**src/rtl/core_db_ecc_dec.sv**
```systemverilog
// Hamming SEC decoder with a 1-deep valid/ready output register and saturating error counters.
// Define CORE_DB_SECDED_EN to add an overall even-parity bit (SECDED decoding).
`timescale 1ns/1ps

module core_db_ecc_dec #(
  parameter int DATA_W = 4,
  parameter int CNT_W  = 16,
  localparam int P = (DATA_W <= 4)  ? 3 :
                     (DATA_W <= 11) ? 4 :
                     (DATA_W <= 26) ? 5 :
                     (DATA_W <= 57) ? 6 : 7,
  localparam int N = DATA_W + P,
`ifdef CORE_DB_SECDED_EN
  localparam int CODE_W = N + 1
`else
  localparam int CODE_W = N
`endif
) (
  input  logic              clk,
  input  logic              rst_n,
  input  logic              in_valid,
  output logic              in_ready,
  input  logic [CODE_W-1:0] in_code,
  output logic              out_valid,
  input  logic              out_ready,
  output logic [DATA_W-1:0] out_data,
  output logic [P-1:0]      out_syndrome,
  output logic              out_sec,
  output logic              out_ded,
  input  logic              cnt_clr,
  output logic [CNT_W-1:0]  sec_cnt,
  output logic [CNT_W-1:0]  ded_cnt
);

  // Syndrome is the XOR of the indices of every set code position.
  function automatic logic [P-1:0] calc_syn(input logic [N-1:0] c);
    logic [P-1:0] s;
    logic [N-1:0] t;
    s = '0;
    for (int i = 1; i <= N; i++) begin
      t = c >> (i - 1);
      if (t[0]) s = s ^ i[P-1:0];
    end
    return s;
  endfunction

  // Payload bits occupy the non-power-of-two positions, LSB at the lowest position.
  function automatic logic [DATA_W-1:0] extract(input logic [N-1:0] c);
    logic [DATA_W-1:0] d;
    logic [N-1:0]      t;
    d = '0;
    for (int i = 1; i <= N; i++) begin
      t = c >> (i - 1);
      if ((i & (i - 1)) != 0) d = {t[0], d[DATA_W-1:1]};
    end
    return d;
  endfunction

  function automatic logic [CNT_W-1:0] sat_inc(input logic [CNT_W-1:0] c);
    return (&c) ? c : c + {{(CNT_W-1){1'b0}}, 1'b1};
  endfunction

  logic              accept;
  logic [N-1:0]      word_p0;
  logic [N-1:0]      fix_p0;
  logic [P-1:0]      syn_p0;
  logic              in_range_p0;
  logic              sec_p0;
  logic              ded_p0;
  logic [DATA_W-1:0] data_p0;

  logic              vld_p1;
  logic [DATA_W-1:0] data_p1;
  logic [P-1:0]      syn_p1;
  logic              sec_p1;
  logic              ded_p1;
  logic [CNT_W-1:0]  sec_cnt_p1;
  logic [CNT_W-1:0]  ded_cnt_p1;

  assign in_ready = !vld_p1 || out_ready;
  assign accept   = in_valid && in_ready;

  // Stage p0: combinational decode of the incoming codeword
  assign word_p0     = in_code[N-1:0];
  assign syn_p0      = calc_syn(word_p0);
  assign in_range_p0 = (syn_p0 != '0) && (int'(syn_p0) <= N);

  always_comb begin
    fix_p0 = word_p0;
    sec_p0 = 1'b0;
    ded_p0 = 1'b0;
`ifdef CORE_DB_SECDED_EN
    if (syn_p0 == '0) begin
      // Only the overall parity bit itself can be wrong here.
      sec_p0 = ^in_code;
    end else if ((^in_code) && in_range_p0) begin
      fix_p0 = word_p0 ^ ({{(N-1){1'b0}}, 1'b1} << (syn_p0 - 1'b1));
      sec_p0 = 1'b1;
    end else begin
      ded_p0 = 1'b1;
    end
`else
    if (syn_p0 != '0) begin
      if (in_range_p0) begin
        fix_p0 = word_p0 ^ ({{(N-1){1'b0}}, 1'b1} << (syn_p0 - 1'b1));
        sec_p0 = 1'b1;
      end else begin
        ded_p0 = 1'b1;
      end
    end
`endif
    data_p0 = extract(fix_p0);
  end

  // Stage p1: output holding register
  always_ff @(posedge clk or negedge rst_n) begin
    if (!rst_n) begin
      vld_p1  <= 1'b0;
      data_p1 <= '0;
      syn_p1  <= '0;
      sec_p1  <= 1'b0;
      ded_p1  <= 1'b0;
    end else if (accept) begin
      vld_p1  <= 1'b1;
      data_p1 <= data_p0;
      syn_p1  <= syn_p0;
      sec_p1  <= sec_p0;
      ded_p1  <= ded_p0;
    end else if (out_ready) begin
      vld_p1  <= 1'b0;
    end
  end

  always_ff @(posedge clk or negedge rst_n) begin
    if (!rst_n) begin
      sec_cnt_p1 <= '0;
      ded_cnt_p1 <= '0;
    end else if (cnt_clr) begin
      sec_cnt_p1 <= '0;
      ded_cnt_p1 <= '0;
    end else if (accept) begin
      if (sec_p0) sec_cnt_p1 <= sat_inc(sec_cnt_p1);
      if (ded_p0) ded_cnt_p1 <= sat_inc(ded_cnt_p1);
    end
  end

  assign out_valid    = vld_p1;
  assign out_data     = data_p1;
  assign out_syndrome = syn_p1;
  assign out_sec      = sec_p1;
  assign out_ded      = ded_p1;
  assign sec_cnt      = sec_cnt_p1;
  assign ded_cnt      = ded_cnt_p1;

endmodule
```
**config.mk**
```make
export PLATFORM = ihp-sg13g2
export DESIGN_NAME = core_db_ecc_dec
export DESIGN_NICKNAME = d
export VERILOG_FILES = /design/src/rtl/core_db_ecc_dec.sv
export SDC_FILE = /design/constraint.sdc
export NUM_CORES = 1
export LEC_CHECK = 0
export BUFFER_PORTS_ARGS = -buffer_cell sg13g2_buf_2
export CAP_MARGIN = 15
export CORE_MARGIN = 30
export CORE_UTILIZATION = 56
export CTS_CLUSTER_DIAMETER = 100
export CTS_CLUSTER_SIZE = 7
export DETAILED_ROUTE_END_ITERATION = 6
export PLACE_DENSITY = 0.95
export SYNTH_ARGS = -nofsm -noshare
export SYNTH_HDL_FRONTEND = slang
export SYNTH_SLANG_ARGS = --single-unit
```
**constraint.sdc**
```tcl
create_clock -name clk -period 2.8 [get_ports clk]
set_input_delay 0.14 -clock clk [delete_from_list [all_inputs] [get_ports clk]]
set_output_delay 0.14 -clock clk [all_outputs]
set_load 0.02 [all_outputs]
```
# == Word level (Yosys, flattened, before mapping) ==
# Index checks and enable logic that the tools add are counted.
# word_totals
ff_bits,41
word_cells,45
in_bits,12
# op_classes
n_reduce_logical,11
eq_ne,2
bitwise_logic,7
n_addsub,2
muxes,16
n_shift,1
# op_table
cell,n
16-bit 2-to-1 mux,5
16-bit AND reduction,2
16-bit by 1-bit adder with 16-bit output (second input constant),1
3-bit 2-to-1 mux,4
7-bit 2-to-1 mux,1
1-bit by 3-bit left shift with 7-bit output (first input constant),1
7-bit XOR,1
2-bit inverter,3
3-bit AND reduction,2
2-bit nonzero test,3
1-bit 2-to-1 mux,4
2-bit 2-to-1 mux,2
2-bit != test (second input constant),2
3-bit inverter,1
3-bit nonzero test,1
3-bit by 1-bit subtractor with 3-bit output (second input constant),1
1-bit inverter (first input constant),2
1-bit logical AND,1
1-bit logical NOT,1
1-bit logical OR,1

# == Logic depth before layout (Yosys ltp) ==
# logic_depth
ltp_word,16
depth_mapped,7

# == Worst setup path after synthesis ==
# No wires, ideal clock.
# synth_timing
kind,flip-flop to flip-flop
startpoint,reg sec_cnt_p1[0] (netlist: sec_cnt[0])
endpoint,reg sec_cnt_p1[10] (netlist: sec_cnt[10])
t_arrival_ns,1.151
path_buffers,0
setup_time_ns,0.118
t_required_ns,2.682
stages_incl_launch_ff,6
setup_slack_ns,1.531
period_less_slack_ns,1.269
path_cell_list,dfrbpq_1 > and4_1 > nand4_1 > o21ai_1 > nor4_1 > mux2_1
# synth_via
elab_chain_len,5
elab_cells_between_ends,8
classes_between,add/sub: 1; eq/ne: 1; mux: 4; reduce/logical: 2
# synth_lines
item,line_no,source
from (decl),77,logic [CNT_W-1:0] sec_cnt_p1;
from (signal assigned),142,if (sec_p0) sec_cnt_p1 <= sat_inc(sec_cnt_p1);
16-bit by 1-bit adder with 16-bit output,60,"return (&c) ? c : c + {{(CNT_W-1){1'b0}}, 1'b1};"
16-bit 2-to-1 mux,60,
16-bit 2-to-1 mux,142,
16-bit 2-to-1 mux,141,end else if (accept) begin
16-bit 2-to-1 mux,138,end else if (cnt_clr) begin
# Several ways; a longest one is shown, not always the timed one. The select of a mux whose other input is x is not followed.
# A chain may end at the register's enable or synchronous reset.

# == Final worst setup path ==
# layout_timing
startpoint,reg sec_cnt_p1[7] (netlist: sec_cnt[7])
endpoint,reg sec_cnt_p1[11] (netlist: sec_cnt[11])
# The elaborated chain is that of the path after synthesis.

==> results.ini <==
[run_status]
status = finished clean

[floorplanning]
taps = 0
rows = 18
die_w_um = 131.2
core-area_mm2 = 0.004801
ioPinCount = 55
dieArea_mm2 = 0.01722
start_util_pct = 59.18
die_h_um = 131.2

[critical_path]
worstSetupPathType = reg -> reg
worstPathMaxFanout = 6
cp.arrival_ns = 1.56
critPathLaunchType = register
end_kind = register
required_ns = 2.88

[clocking]
cts_setup_buffers = 0
root_buffer = buf_4
clockBufferDepth = 2
clk_pin_slew_ns = 0.05
cts_made_buffers = 5
clock_latency_ns = 0.19
ctsResizeCount = 0
h-tree-depth = 2
hold_buffers = 0
cts_num_sinks = 25
cts_tree = built

[route]
wl_metal4_um = 91
drtPass1Iterations = 4
wl_per_cell_um = 24.85
maxUsedRoutingLayer = Metal4
via_per_inst = 5.682
metal2_length_um = 3200
routed_wl_um = 5791
postRouteAntennaNets = 0
num_vias = 1324
route.metal3.wl_um = 2500
drtIter0Drc = 112
drc = 0

[timing]
finalMaxSlewViolations = 0
maxSlewHeadroom_pct = 85.28
rsz0062_at_grt = no
period_needed_ns = 1.485
fin_crit_sh_pct = 53.04
setup_violations = 0
setup_tns_ns = 0
fmax_ghz = 0.6734
worst_pin_slew_ns = 0.3691
drv_fanout = 0
final_hold_viol_count = 0
finClkSkew_ns = 0.001996
hold_ws_ns = 0.1084

[synthesis]
ys_types = 26
synth_area_leaders = dfrbpq_1 (43%), mux2_1 (10%), buf_1 (5.9%)
yosysWarningCount = 1
synth_top_area_share_pct = 43.10
ys_ff_latch = 25
synth_top_area_cell = dfrbpq_1
syn_area_mm2 = 0.002841
syn_inst = 185
syn_avg_cell_area_um2 = 15.36
yosysSeqAreaShare_pct = 43.10

[power]
p_leak_nw = 111.7
power_density_mw_per_mm2 = 243.0
peakVddDrop_mv = 2.208

[global_route]
grt_usage_pct = 4.659
grt_start_max_net_pins = 9
grt_pass1_vias = 1366
grt_pass1_wl_um = 8971
antenna_found_initial = 0
grt_overflow = 0

[final_layout]
mostFrequentLayoutCell = buf_2
areaGrowthSynthToFinish_pct = 14.88
drive_above_1_share_pct = 18.03
final_area_mm2 = 0.003264
mostFrequentLayoutCells = buf_2 (37), dfrbpq_1 (25), nor2_1 (17), tielo (17), mux2_1 (16)
diodes = 0
nets = 244

[placement]
place_congestion = 0.5216
placed_area_mm2 = 0.003175
hpwl_um = 4870
port_buffers = 37

[worst_hold_path]
holdCritPathClass = in -> reg

[flow_run]
maxCapViolations = 0

cells in the mapped netlist:
master / instances
nand2_1: 13
nor2_1: 17
and4_1: 2
nand4_1: 4
nor4_1: 5
nand2b_1: 7
a22oi_1: 1
o21ai_1: 11
buf_4: 1
a21oi_1: 3
nand3_1: 6
nor2b_1: 13
or4_1: 1
tielo: 1
mux2_1: 16
a21o_1: 1
buf_1: 23
inv_1: 5
and2_1: 5
or3_1: 2
a221oi_1: 1
dfrbpq_1: 25
xnor2_1: 8
xor2_1: 4
nor3_1: 9
buf_8: 1
where the power goes:
part           internal [mW]  switching (mW)  total [mW]
combinational         0.0464          0.0792       0.126
sequential             0.512         0.00912       0.521
clock                 0.0692          0.0769       0.146
layout make-up:
| type | count | area (um2) |
|---|---|---|
| fill | 242 | 1537 |
| sequential | 25 | 1225 |
| clock inverter | 3 | 16.33 |
| inverter | 5 | 27.22 |
| multi-input combinational | 129 | 1377 |
| tie | 17 | 123.4 |
| clock buffer | 5 | 72.58 |
| timing repair buffer | 49 | 422.8 |
worst max-delay path: stages (launching register included):
cell      delay, ns
dfrbpq_1       0.24
and4_1         0.20
nand4_1        0.29
o21ai_1        0.35
nor3_1         0.14
mux2_1         0.15
flip-flops by register name (all words and copies together), names as in the netlist:
register and cells:
out_valid 1, sec_cnt 16, out_sec 1, out_syndrome 3, out_data 4
through the flow:
step / utilization (%) / power (mW) / setup WS, ns / std cells
2_1_floorplan: - / 0.6122 / 1.531 / 201
3_3_place_gp: 66.14 / 0.6498 / 1.346 / 225
3_5_place_dp: 66.14 / 0.6532 / 1.293 / 225
4_1_cts: 67.99 / 0.7974 / 1.332 / 233
5_1_grt: 67.99 / 0.8259 / 1.235 / 233
6_report: 67.99 / 0.7931 / 1.315 / 233
metal layers:
metal / global-route usage [%] / up-vias
Metal5: 0 / -
Metal2: 12.14 / 589
Metal4: 0 / 0
Metal1: - / 710
Metal3: 7.067 / 25
kinds of logic after synthesis:
group,count (synthesis),synth area share [%]
buffers and inverters,30,8.174
other,1,0.2554
multiplexers,16,10.22
flip-flops,25,43.10
AO/OA/AOI/OAI,17,5.810
AND/OR/NAND/NOR,84,26.31
XOR/XNOR,12,6.130
final timing paths:
path,from,to,cells past startpoint,slack [ns]
setup / recovery,sec_cnt[7]$_DFFE_PN0P_,sec_cnt[11]$_DFFE_PN0P_,5,1.31
hold / removal,cnt_clr,sec_cnt[0]$_DFFE_PN0P_,2,0.11
setup reg to reg,sec_cnt[7]$_DFFE_PN0P_,sec_cnt[11]$_DFFE_PN0P_,5,1.31
hold reg to reg,out_data[1]$_DFFE_PN0P_,out_data[1]$_DFFE_PN0P_,2,0.29
max in group asynchronous,rst_n,sec_cnt[3]$_DFFE_PN0P_,3,2.16
min in group asynchronous,rst_n,out_data[0]$_DFFE_PN0P_,1,0.16
(Power assumes the default switching activity.)
